<file path="src/rtl/alu_ctrl.sv">
// Instruction controller for the 6-bit ALU. It takes one instruction at a time
// over valid/ready, holds a 4 x DATA_W register file, and streams registers out.
module alu_ctrl #(
   parameter int DATA_W = 6,
   parameter int IMM_W  = 4
) (
   input  logic              clk,
   input  logic              rst_n,
   input  logic [7:0]        instr,
   input  logic              instrValid,
   output logic              instrReady,
   output logic [DATA_W-1:0] op1,
   output logic [DATA_W-1:0] op2,
   output logic              aluFun,
   input  logic [DATA_W-1:0] aluOut,
   output logic [DATA_W-1:0] dataOut,
   output logic              dataValid,
   output logic              ovf,
   output logic              busy
);

   localparam int         NREG   = 4;
   localparam logic [1:0] OP_ADD = 2'b00;
   localparam logic [1:0] OP_NOT = 2'b01;
   localparam logic [1:0] OP_LDI = 2'b10;
   localparam logic [1:0] OP_OUT = 2'b11;

   typedef enum logic [1:0] {
      S_IDLE   = 2'd0,
      S_DECODE = 2'd1,
      S_EXEC   = 2'd2
   } state_t;

   state_t            r_state;
   state_t            w_state_next;

   logic [7:0]        r_instr;
   logic [DATA_W-1:0] r_rf [NREG];
   logic [DATA_W-1:0] r_op1;
   logic [DATA_W-1:0] r_op2;
   logic              r_alu_fun;
   logic [DATA_W-1:0] r_data_out;
   logic              r_data_valid;
   logic              r_ovf;

   logic              w_ready;
   logic              w_accept;
   logic              w_in_decode;
   logic              w_in_exec;
   logic [1:0]        w_op;
   logic [1:0]        w_rd;
   logic [1:0]        w_rs;
   logic [DATA_W-1:0] w_rd_val;
   logic [DATA_W-1:0] w_rs_val;
   logic [DATA_W-1:0] w_imm;
   logic              w_wr_en;
   logic [DATA_W-1:0] w_wr_data;
   logic [NREG-1:0]   w_we;

   // Fields come from the latched copy, so upstream may change instr after accept.
   assign w_op     = r_instr[7:6];
   assign w_rd     = r_instr[5:4];
   assign w_rs     = r_instr[3:2];
   assign w_imm    = {{(DATA_W-IMM_W){r_instr[IMM_W-1]}}, r_instr[IMM_W-1:0]};
   assign w_rd_val = r_rf[w_rd];
   assign w_rs_val = r_rf[w_rs];

   //---------------------------------------------------------------- FSM
   always_ff @(posedge clk) begin
      if (!rst_n) begin
         r_state <= S_IDLE;
      end else begin
         r_state <= w_state_next;
      end
   end

   always_comb begin
      w_state_next = r_state;
      case (r_state)
         S_IDLE: begin
            if (instrValid) begin
               w_state_next = S_DECODE;
            end
         end
         S_DECODE: begin
            if (w_op == OP_ADD || w_op == OP_NOT) begin
               w_state_next = S_EXEC;
            end else begin
               w_state_next = S_IDLE;
            end
         end
         S_EXEC: begin
            w_state_next = S_IDLE;
         end
         default: begin
            w_state_next = S_IDLE;
         end
      endcase
   end

   always_comb begin
      w_ready     = 1'b0;
      w_in_decode = 1'b0;
      w_in_exec   = 1'b0;
      case (r_state)
         S_IDLE:   w_ready     = 1'b1;
         S_DECODE: w_in_decode = 1'b1;
         S_EXEC:   w_in_exec   = 1'b1;
         default:  w_ready     = 1'b0;
      endcase
   end

   assign w_accept = w_ready && instrValid;

   //---------------------------------------------------------- register file
   // LDI writes during DECODE, ALU results during EXEC; never both in a cycle.
   assign w_wr_en   = w_in_exec || (w_in_decode && w_op == OP_LDI);
   assign w_wr_data = w_in_exec ? aluOut : w_imm;

   generate
      for (genvar gi = 0; gi < NREG; gi++) begin : g_we
         assign w_we[gi] = w_wr_en && (w_rd == 2'(gi));
      end
   endgenerate

   always_ff @(posedge clk) begin
      for (int i = 0; i < NREG; i++) begin
         if (!rst_n) begin
            r_rf[i] <= '0;
         end else if (w_we[i]) begin
            r_rf[i] <= w_wr_data;
         end
      end
   end

   //---------------------------------------------------------------- datapath
   always_ff @(posedge clk) begin
      if (!rst_n) begin
         r_instr      <= '0;
         r_op1        <= '0;
         r_op2        <= '0;
         r_alu_fun    <= 1'b0;
         r_data_out   <= '0;
         r_data_valid <= 1'b0;
         r_ovf        <= 1'b0;
      end else begin
         r_data_valid <= 1'b0;
         if (w_accept) begin
            r_instr <= instr;
         end
         if (w_in_decode) begin
            case (w_op)
               OP_ADD: begin
                  r_op1     <= w_rd_val;
                  r_op2     <= w_rs_val;
                  r_alu_fun <= 1'b0;
               end
               OP_NOT: begin
                  r_op1     <= w_rd_val;
                  r_op2     <= '0;
                  r_alu_fun <= 1'b1;
               end
               OP_OUT: begin
                  r_data_out   <= w_rd_val;
                  r_data_valid <= 1'b1;
               end
               default: begin
               end
            endcase
         end
         // Signed overflow: like-signed operands giving a differently signed sum.
         if (w_in_exec && w_op == OP_ADD) begin
            r_ovf <= (r_op1[DATA_W-1] == r_op2[DATA_W-1]) &&
                     (aluOut[DATA_W-1] != r_op1[DATA_W-1]);
         end
      end
   end

   assign instrReady = w_ready;
   assign busy       = ~w_ready;
   assign op1        = r_op1;
   assign op2        = r_op2;
   assign aluFun     = r_alu_fun;
   assign dataOut    = r_data_out;
   assign dataValid  = r_data_valid;
   assign ovf        = r_ovf;

endmodule

</file>
<file path="config.mk">
export PLATFORM = ihp-sg13g2
export DESIGN_NAME = alu_ctrl
export DESIGN_NICKNAME = d
export VERILOG_FILES = /design/src/rtl/alu_ctrl.sv
export SDC_FILE = /design/constraint.sdc
export NUM_CORES = 1
export LEC_CHECK = 0
export ABC_CLOCK_PERIOD_IN_PS = 3100
export BUFFER_PORTS_ARGS = -buffer_cell sg13g2_buf_4
export CORE_MARGIN = 20
export CORE_UTILIZATION = 51
export DETAILED_ROUTE_END_ITERATION = 8
export HOLD_SLACK_MARGIN = 0.05
export PLACE_DENSITY_LB_ADDON = 0.3
export SKIP_CTS_REPAIR_TIMING = 1
export SLEW_MARGIN = 5
export SYNTH_ARGS = -nofsm -noshare
export SYNTH_HDL_FRONTEND = slang
export SYNTH_SLANG_ARGS = --single-unit
</file>
<file path="constraint.sdc">
create_clock -name clk -period 3.1 [get_ports clk]
set_clock_uncertainty 0.15 [all_clocks]
set_input_delay 0.155 -clock clk [delete_from_list [all_inputs] [get_ports clk]]
set_output_delay 0.155 -clock clk [all_outputs]
set_load 0.03 [all_outputs]
</file>
==> results of run 1 <==
## critical path, stage by stage (launching register included)
cell and delay, ns:
dfrbpq_1 0.19, or2_1 0.14, inv_2 0.06, buf_1 0.16, nand3_1 0.11, dlygate4sd3_1 0.40
a21oi_1 0.06, dlygate4sd3_1 0.38
## registers in the layout, summed over array words and instances (netlist names), named ones only
| name | count |
|---|---|
| r_state | 2 |
| aluFun | 1 |
| r_rf | 24 |
| op2 | 6 |
| op1 | 6 |
| ovf | 1 |
| dataValid | 1 |
| r_instr | 8 |
| dataOut | 6 |
## metal layers
| layer | up-vias | global-route usage | wire (um) |
|---|---|---|---|
| Metal3 | 28 | 0.0982 | 3890 |
| Metal2 | 884 | 0.170 | 4990 |
| Metal4 | 0 | 0 | 225 |
| Metal5 | - | 0 | 0 |
| Metal1 | 1087 | - | - |
## cell type report
cell class	instances	area [um2]
repair buffers	66	916
flip-flops and latches	59	2890
clock inverters	5	27.2
clock buffers	17	392
fillers	423	2730
tie cells	59	428
multi-input cells	149	2020
inverters	15	83.5
## cells in the final DEF (no fill, tap or decap)
cell type	Yosys	layout
dfrbpq_1	59	59
tiehi	1	59
buf_4	3	40
and2_1	37	37
mux2_1	28	28
inv_1	14	19
dlygate4sd3_1	0	17
buf_8	3	16
mux4_1	12	12
a21o_1	12	12
nand2_1	11	11
a21oi_1	11	11
buf_1	10	10
nand3_1	9	9
a22oi_1	7	7
o21ai_1	5	5
nor2_1	3	3
nor2b_1	2	2
nand2b_1	2	2
nand4_1	2	2
and4_1	2	2
or2_1	1	1
inv_2	1	1
nor2_2	1	1
nor3_2	1	1
and3_1	1	1
nor3_1	1	1
nand2b_2	1	1
## worst max path at each step
stage                                 start                        to  slack (ns)  cells past startpoint
finish              r_state[1]$_SDFFE_PN0P_   r_instr[0]$_SDFFE_PN0P_        1.32                      7
global route        r_state[0]$_SDFFE_PN0P_   r_instr[0]$_SDFFE_PN0P_        1.23                      7
CTS                 r_instr[7]$_SDFFE_PN0P_  r_rf[0][1]$_SDFFCE_PN0P_        1.53                      4
detailed placement  r_instr[7]$_SDFFE_PN0P_  r_rf[0][1]$_SDFFCE_PN0P_        1.55                      4
global placement    r_instr[6]$_SDFFE_PN0P_  r_rf[2][4]$_SDFFCE_PN0P_        1.60                      4
floorplan           r_instr[6]$_SDFFE_PN0P_  r_rf[1][3]$_SDFFCE_PN0P_        1.95                      5
## kinds of logic (layout without fill, tap and decap cells)
logic type	after synthesis	count (layout)	synth area share
AND/OR/NAND/NOR	74	74	0.131
flip-flops	59	59	0.556
multiplexers	40	40	0.186
AO/OA/AOI/OAI	35	35	0.0719
buffers and inverters	32	103	0.0538
other	1	59	0.00140
## through the flow
step / area [um2] / setup WS [ns] / power, W
after floorplan: 5620 / 1.95 / 0.00113
after global placement: 6060 / 1.60 / 0.00115
after detailed placement: 6060 / 1.55 / 0.00115
after CTS: 6480 / 1.53 / 0.00176
after global routing: 6760 / 1.23 / 0.00182
final: 6760 / 1.32 / 0.00177
## power by group through the flow
| stage | logic (W) | clock network (W) | registers [W] |
|---|---|---|---|
| global placement | 0.0000844 | 0 | 0.00107 |
| floorplan | 0.0000668 | 0 | 0.00106 |
| detailed placement | 0.0000851 | 0 | 0.00107 |
| CTS | 0.0000854 | 0.000621 | 0.00106 |
| global route | 0.000110 | 0.000648 | 0.00106 |
| finish | 0.000102 | 0.000611 | 0.00106 |
==> summary.md, run 1 <==
| Metric | Value |
|---|---|
| I/O pins | 40 |
| GRT Residual Overflow | 0 |
| Hold worst-path end | r_state[0]$_SDFFE_PN0P_ |
| DP Wirelength | 6.72 mm |
| Maxcap violations | 0 |
| Register area share after synthesis | 0.556 |
| Register share of total power | 0.597 |
| FF+latch count, synth | 59 |
| Run status | finished, violations left |
| CTS buffer count | 17 |
| Worst-Margin Slew | 0.496 ns |
| Fmax | 563 MHz |
| Hold path depth | 4 |
| Synthesized area per cell | 21.6 um2 |
| First-pass GRT wire length | 13.6 mm |
| Commonest cells post-synth | dfrbpq_1 (59), and2_1 (37), mux2_1 (28) |
| Clk buf depth | 2 |
| Initial Util | 0.548 |
| Min Hold Slack | 0.0547 ns |
| Max-fanout violation count | 1 |
| Critical path startpoint category | flop |
| Critical hold path startpoint | instrValid |
| TNS Setup | 0 ns |
| R2r worst-path depth | 7 |
| P per Cell Area | 262 mW/mm2 |
| Placer Congestion | 0.490 |
| Worst Path Required | 3.16 ns |
| Yosys cell types | 28 |
| Crit path DAT | approximately 1.8 ns |
| I/O Buffers | 39 |
| Tap Count | 0 |
| Cell Area, Synth | 0.00519 mm2 |
| Clock share of power | 0.345 |
| Clock latency on the worst-skew pair | 0.33 ns |
| Vias per cell | between 5 and 6 |
| RSZ-0062 raised after global routing | no |
| Synth Instances | 241 |
| Worst min path class | in2reg |
| Final Hold Violating Endpoints | 0 |
| H-tree level count | 4 |
| Total iterations of the first detailed-routing run | 4 |
| Crit end category | flop |
| Initial antenna violation count | 0 |
| Largest area contributor in the netlist | dfrbpq_1 |
| Top-area cell type share of the netlist area | 0.556 |
| Reg2reg end | r_instr[0]$_SDFFE_PN0P_ |
| CTS clk-pin slew, worst paths | 0.03 ns |
| DRC | 0 |
| Share of layout cells above drive strength 1 | 0.162 |
| Post-DR wirelength/cell | around 25 um |
| Via count of the routed design | between 1500 and 2000 |
| Final ANT Viol Nets | 0 |
| Nets | 384 |
| LEAKAGE | 217 nW |
| Synth-to-layout area growth | 30.0% |
| Core footprint | roughly 0.0095 mm2 |
| Switch share | 0.155 |
| Clk sink count | 59 |
| Post-route insts no fill | between 300 and 400 |
| Detailed-route wire length | about 9.1 mm |
| FF-to-FF setup slack | 1.32 ns |
| Relative slew slack | 0.802 |
| Comb power frac | 0.057 |
| Starting DRC count in detailed routing | 84 |
| Synth top area cells | dfrbpq_1 (56%), mux2_1 (9.8%), mux4_1 (8.8%) |
| Top_reg_cell synth | dfrbpq_1 |
| Die height | 141 um |
| CTS tree | done |
| Worst vdd ir | 0.00230 V |
| Pin count of the biggest net entering global routing | 17 |
| Placed cell count | 331 |
| Util after Layout | 0.713 |
| Root Buffer | buf_4 |
| Ant diodes | 0 |
| Final Critical Period | approximately 1.8 ns |
| Worst setup path category | reg2reg |
| Final Max Slew Viols | 0 |
| Failing checks | max-fanout violations |
| FF-to-FF Start | r_state[1]$_SDFFE_PN0P_ |
| Pint | 0.00150 W |
| Chip width | about 140 um |
| Final period util | 0.573 |
| Die ar. | a little under 0.02 mm2 |
| Ys Warns | 1 |
| Vias in the first global route | 2041 |
| NetSw | 0.000275 W |
| Row count | 25 |
| CP max FO | 7 |
| Count leader, synth | dfrbpq_1 |
| Finish-stage setup viols | 0 |
| Tot GR Track Use | 0.0648 |
(Power assumes the default switching activity.)
==> run 2: changes to the inputs <==
--- a/config.mk
+++ b/config.mk
@@ -5,7 +5,7 @@
 export SDC_FILE = /design/constraint.sdc
 export NUM_CORES = 1
 export LEC_CHECK = 0
-export ABC_CLOCK_PERIOD_IN_PS = 3100
+export ABC_CLOCK_PERIOD_IN_PS = 1400
 export BUFFER_PORTS_ARGS = -buffer_cell sg13g2_buf_4
 export CORE_MARGIN = 20
 export CORE_UTILIZATION = 51
==> constraint.sdc (replaced) <==
create_clock -name clk -period 1.4 [get_ports clk]
set_clock_uncertainty 0.15 [all_clocks]
set_input_delay 0.07 -clock clk [delete_from_list [all_inputs] [get_ports clk]]
set_output_delay 0.07 -clock clk [all_outputs]
set_load 0.03 [all_outputs]
==> summary.md, run 2 (synthesized netlist as in run 1, its figures left out) <==
| Metric | Value |
|---|---|
| Run status | finished, violations left (unchanged) |
| Failing checks | max-fanout violations (unchanged) |
| TNS Setup | 0 ns (unchanged) |
| Crit end category | flop (unchanged) |
| Die height | 141 um (unchanged) |
| # fillers | 404 (was 423) |
| Share of layout cells above drive strength 1 | 0.172 (was 0.162) |
| Clk buf depth | 2 (unchanged) |
| Worst-Margin Slew | 0.338 ns (was 0.496 ns) |
| Final ANT Viol Nets | 0 (unchanged) |
| Multi-input logic area | 0.00202 mm2 (about the same) |
| Final Hold Violating Endpoints | 0 (unchanged) |
| CTS buffer count | 17 (unchanged) |
| CP max FO | 6 (was 7) |
| LEAKAGE | 218 nW (was 217 nW) |
| Number of flip-flops under the largest register name | 24 (unchanged) |
| I/O Buffers | 39 (unchanged) |
| Finish-stage setup viols | 0 (unchanged) |
| Total iterations of the first detailed-routing run | 4 (unchanged) |
| Seq. cell area | 0.00289 mm2 (unchanged) |
| GRT Residual Overflow | 0 (unchanged) |
| R2r worst-path depth | 4 (was 7) |
| Synth-to-layout area growth | 31.4% (was 30.0%) |
| I/O pins | 40 (unchanged) |
| Crit path DAT | 1.42 ns (was 1.84 ns) |
| Root Buffer | buf_4 (unchanged) |
| P per Cell Area | 575 mW/mm2 (was 262 mW/mm2) |
| Hold path depth | 2 (was 4) |
| Largest regs | r_rf x24, r_instr x8 (unchanged) |
| Crit path from | r_state[1]$_SDFFE_PN0P_ (unchanged) |
| Tap Count | 0 (unchanged) |
| CTS tree | done (unchanged) |
| Fmax | 737 MHz (was 563 MHz) |
| Chip width | 141 um (unchanged) |
| Maxcap violations | 0 (unchanged) |
| Util after Layout | 0.720 (was 0.713) |
| Final Max Slew Viols | 0 (unchanged) |
| RSZ-0062 raised after global routing | no (unchanged) |
| Ant diodes | 0 (unchanged) |
| Max-fanout violation count | 1 (unchanged) |
| Relative slew slack | 0.865 (was 0.802) |
| Reg2reg end | r_rf[1][4]$_SDFFCE_PN0P_ (was r_instr[0]$_SDFFE_PN0P_) |
| Vias per cell | 5.47 (was 5.40) |
| CTS clk-pin slew, worst paths | 0.03 ns (about the same) |
| Place WS | 0.0327 ns (was 1.55 ns) |
| Nets | 391 (was 384) |
| Tot GR Track Use | 0.0660 (was 0.0648) |
| Worst vdd ir | 0.00879 V (was 0.00230 V) |
| Clk sink count | 59 (unchanged) |
| FF-to-FF Start | r_state[1]$_SDFFE_PN0P_ (unchanged) |
| First-pass GRT wire length | 14.1 mm (was 13.6 mm) |
| Critical path startpoint category | flop (unchanged) |
| Detailed-route wire length | 9.25 mm (was 9.11 mm) |
| Final period util | 0.969 (was 0.573) |
| FF-to-FF setup slack | 0.04 ns (was 1.32 ns) |
| Most frequent cells in the layout | dfrbpq_1 (59), tiehi (59), buf_4 (40) (unchanged) |
| Placer Congestion | 0.489 (was 0.490) |
| Critical Path Sink | r_rf[1][4]$_SDFFCE_PN0P_ (was r_instr[0]$_SDFFE_PN0P_) |
| Final Critical Period | 1.36 ns (was 1.78 ns) |
| DRC | 0 (unchanged) |
| Via count of the routed design | 2063 (was 1999) |
| Clock latency on the worst-skew pair | 0.33 ns (about the same) |
| Initial Util | 0.548 (unchanged) |
| Final setup margin | 0.0436 ns (was 1.32 ns) |
| H-tree level count | 4 (unchanged) |
| Row count | 25 (unchanged) |
| Worst Path Required | 1.46 ns (was 3.16 ns) |
| Die ar. | 0.0199 mm2 (unchanged) |
| Starting DRC count in detailed routing | 110 (was 84) |
| Worst setup path category | reg2reg (unchanged) |
| Core footprint | 0.00948 mm2 (unchanged) |
| Worst min path class | reg2reg (was in2reg) |
| Post-DR wirelength/cell | 24.5 um (was 24.6 um) |
| Initial antenna violation count | 0 (unchanged) |
| Vias in the first global route | 2135 (was 2041) |
| Biggest register | r_rf (unchanged) |
| Pin count of the biggest net entering global routing | 17 (unchanged) |
| DP Wirelength | 6.84 mm (was 6.72 mm) |
-- run 2: changes by cell type in the layout (fill, tap and decap cells not counted) --
| cell | delta |
|---|---|
| dlygate4sd3_1 | +1 |
| and4_1 | -2 |
| buf_1 | +3 |
| and4_2 | +2 |
| buf_2 | +3 |
-- run 2: critical path: stages (launching register included) --
cell and delay (ns):
dfrbpq_1 0.20, nand2b_1 0.11, o21ai_1 0.25, and4_2 0.34, mux2_1 0.19
-- run 2: where the power goes --
group,total [W],switching (W),internal [W]
Clock,0.00135,0.000480,0.000870
Sequential,0.00234,0.0000247,0.00232
Combinational,0.000235,0.000104,0.000130
-- run 2: metrics by stage --
stage          total power, W  instance area (um2)  instances  hold slack [ns]
5_1_grt               0.00404                 6820        377            0.145
2_1_floorplan         0.00249                 5620        299           0.0293
4_1_cts               0.00391                 6530        359           -0.246
6_report              0.00392                 6820        377            0.152
3_3_place_gp          0.00256                 6110        337           0.0981
3_5_place_dp          0.00256                 6110        337            0.104
-- run 2: area by class of cell --
| class | count | area share |
|---|---|---|
| repair buffers | 73 | 0.144 |
| flip-flops and latches | 59 | 0.424 |
| inverters | 15 | 0.0122 |
| clock inverters | 5 | 0.00399 |
| multi-input cells | 149 | 0.296 |
| tie cells | 59 | 0.0627 |
| clock buffers | 17 | 0.0574 |
-- run 2: worst min-delay path by stage --
stage | startpoint | endpoint
2_1_floorplan | instr[7] | r_instr[7]$_SDFFE_PN0P_
3_3_place_gp | instr[0] | r_instr[0]$_SDFFE_PN0P_
3_5_place_dp | instr[6] | r_instr[6]$_SDFFE_PN0P_
4_1_cts | instr[6] | r_instr[6]$_SDFFE_PN0P_
5_1_grt | instr[1] | r_instr[1]$_SDFFE_PN0P_
6_report | r_instr[0]$_SDFFE_PN0P_ | r_instr[0]$_SDFFE_PN0P_
-- run 2: routing by layer --
| layer | wire length [um] | part of all wire | vias to the layer above | track usage |
|---|---|---|---|---|
| Metal1 | - | - | 1109 | - |
| Metal2 | 5200 | 0.56 | 921 | 0.169 |
| Metal3 | 3900 | 0.42 | 31 | 0.103 |
| Metal4 | 156 | 0.017 | 2 | 0 |
| Metal5 | 4 | 0.00043 | - | 0 |
==> run 3: changes to the inputs <==
--- a/config.mk
+++ b/config.mk
@@ -5,7 +5,7 @@
 export SDC_FILE = /design/constraint.sdc
 export NUM_CORES = 1
 export LEC_CHECK = 0
-export ABC_CLOCK_PERIOD_IN_PS = 1400
+export ABC_CLOCK_PERIOD_IN_PS = 1600
 export BUFFER_PORTS_ARGS = -buffer_cell sg13g2_buf_4
 export CORE_MARGIN = 20
 export CORE_UTILIZATION = 51
==> constraint.sdc (replaced) <==
create_clock -name clk -period 1.6 [get_ports clk]
set_clock_uncertainty 0.15 [all_clocks]
set_input_delay 0.08 -clock clk [delete_from_list [all_inputs] [get_ports clk]]
set_output_delay 0.08 -clock clk [all_outputs]
set_load 0.03 [all_outputs]
==> summary.md, run 3 (synthesized netlist as in run 1, its figures left out) <==
| Metric | Value |
|---|---|
| Run status | finished, violations left (unchanged) |
| Failing checks | max-fanout violations (unchanged) |
| CTS tree | done (unchanged) |
| GRT Residual Overflow | 0 (unchanged) |
| Total iterations of the first detailed-routing run | 4 (unchanged) |
| Final setup margin | 0.196 ns (was 0.0436 ns) |
| Starting DRC count in detailed routing | 76 (was 110) |
| Crit path DAT | 1.46 ns (was 1.42 ns) |
| Post-DR wirelength/cell | 24.0 um (was 24.5 um) |
| Biggest register | r_rf (unchanged) |
| Metal3 usage | 0.101 (was 0.103) |
| Relative slew slack | 0.863 (was 0.865) |
| I/O pins | 40 (unchanged) |
| Placed cell count | 333 (was 337) |
| Power after layout | 0.00344 W (was 0.00392 W) |
| Crit path largest cell delay | 0.41 ns (was 0.34 ns) |
| Post-route insts no fill | 377 (unchanged) |
| P per Cell Area | 501 mW/mm2 (was 575 mW/mm2) |
| Critical path startpoint category | flop (unchanged) |
| CTS clk-pin slew, worst paths | 0.03 ns (about the same) |
| GR Util Metal2 | 0.169 (unchanged) |
| Worst Path Required | 1.65 ns (was 1.46 ns) |
| Clk buf depth | 2 (unchanged) |
| Ant diodes | 0 (unchanged) |
| LEAKAGE | 215 nW (was 218 nW) |
| Clock latency on the worst-skew pair | 0.33 ns (about the same) |
| Root Buffer | buf_4 (unchanged) |
| Clk sink count | 59 (unchanged) |
| Max-fanout violation count | 1 (unchanged) |
| Die ar. | 0.0199 mm2 (unchanged) |
| Tot GR Track Use | 0.0653 (was 0.0660) |
| Final Critical Period | 1.40 ns (was 1.36 ns) |
| Nets | 391 (unchanged) |
| CP max FO | 7 (was 6) |
| Global route hottest layer | Metal2 (unchanged) |
| Tap Count | 0 (unchanged) |
| Vias in the first global route | 2066 (was 2135) |
| I/O Buffers | 39 (unchanged) |
| Slowest-stage cell, CP | dlygate4sd3_1 (was and4_2) |
| H-tree level count | 4 (unchanged) |
| Die height | 141 um (unchanged) |
| Initial Util | 0.548 (unchanged) |
| CP top delay family | buffers and inverters (was simple AND/OR/NAND/NOR gates) |
| Worst-path cell chain | or2_1 -> inv_2 -> buf_1 -> nand3_1 -> dlygate4sd3_1 -> a21oi_1 (was nand2b_1 -> o21ai_1 -> and4_2 -> mux2_1) |
| Crit path buf inv count | 3 (was 0) |
| Placer Congestion | 0.488 (was 0.489) |
| Worst vdd ir | 0.00588 V (was 0.00879 V) |
| Final ANT Viol Nets | 0 (unchanged) |
| First-pass GRT wire length | 13.8 mm (was 14.1 mm) |
| Worst-Margin Slew | 0.343 ns (was 0.338 ns) |
| Via count of the routed design | 1996 (was 2063) |
| Vias per cell | 5.29 (was 5.47) |
| Largest regs | r_rf x24, r_instr x8 (unchanged) |
| TNS Setup | 0 ns (unchanged) |
| Number of flip-flops under the largest register name | 24 (unchanged) |
| Row count | 25 (unchanged) |
| Chip width | 141 um (unchanged) |
| Detailed-route wire length | 9.04 mm (was 9.25 mm) |
| Final Max Slew Viols | 0 (unchanged) |
| Worst setup path category | reg2reg (unchanged) |
| CTS buffer count | 17 (unchanged) |
| Final period util | 0.877 (was 0.969) |
| Pin count of the biggest net entering global routing | 17 (unchanged) |
| DP Wirelength | 6.60 mm (was 6.84 mm) |
| Final Hold Violating Endpoints | 0 (unchanged) |
| DRC | 0 (unchanged) |
| Finish-stage setup viols | 0 (unchanged) |
| Most frequent cells in the layout | dfrbpq_1 (59), tiehi (59), buf_4 (40) (unchanged) |
| Place WS | 0.245 ns (was 0.0327 ns) |
| Core footprint | 0.00948 mm2 (unchanged) |
| Synth-to-layout area growth | 31.9% (was 31.4%) |
| Worst min path class | reg2reg (unchanged) |
| Share of layout cells above drive strength 1 | 0.159 (was 0.172) |
| RSZ-0062 raised after global routing | no (unchanged) |
| Fmax | 712 MHz (was 737 MHz) |
| Maxcap violations | 0 (unchanged) |
| Metal4 usage | 0 (unchanged) |
| Initial antenna violation count | 0 (unchanged) |
| Crit end category | flop (unchanged) |
-- run 3: changes by cell type in the layout (fill, tap and decap cells not counted) --
cell and change:
and4_2 -2, buf_1 -1, dlygate4sd3_1 +4, buf_2 -3, and4_1 +2
-- run 3: final timing paths --
| kind | from | endpoint | slack, ns | cells past startpoint |
|---|---|---|---|---|
| max | r_state[1]$_SDFFE_PN0P_ | r_instr[5]$_SDFFE_PN0P_ | 0.20 | 6 |
| min reg2reg | r_instr[1]$_SDFFE_PN0P_ | r_instr[1]$_SDFFE_PN0P_ | 0.15 | 2 |
| max reg2reg | r_state[1]$_SDFFE_PN0P_ | r_instr[5]$_SDFFE_PN0P_ | 0.20 | 6 |
| min | r_instr[1]$_SDFFE_PN0P_ | r_instr[1]$_SDFFE_PN0P_ | 0.15 | 2 |
-- run 3: final cells by class --
type	instances	area (um2)
Sequential cell	59	2890
Fill cell	415	2630
Multi-Input combinational cell	149	2020
Timing Repair Buffer	73	1010
Tie cell	59	428
Clock buffer	17	392
Inverter	15	83.5
Clock inverter	5	27.2
-- run 3: worst min-delay path: stages, from the launching register on --
cell and delay, ns:
dfrbpq_1 0.18, nand2_1 0.04, a21oi_1 0.05
-- run 3: layer usage --
layer,vias to the layer above,part of all wire,wire [um]
Metal5,-,0,0
Metal4,0,0.0085,77
Metal3,15,0.42,3780
Metal2,877,0.57,5180
Metal1,1104,-,-
-- run 3: where the power goes --
group          internal, W  total (W)  switching, W
registers          0.00203    0.00205     0.0000249
logic             0.000118   0.000203     0.0000855
clock network     0.000761    0.00118      0.000419
total              0.00291    0.00344      0.000530
-- run 3: stage by stage --
step | hold WS, ns | area (um2) | utilization
3_3_place_gp | 0.109 | 6070 | 0.641
6_report | 0.151 | 6850 | 0.723
4_1_cts | -0.238 | 6490 | 0.685
3_5_place_dp | 0.110 | 6070 | 0.641
5_1_grt | 0.166 | 6850 | 0.723
2_1_floorplan | 0.0393 | 5620 | -
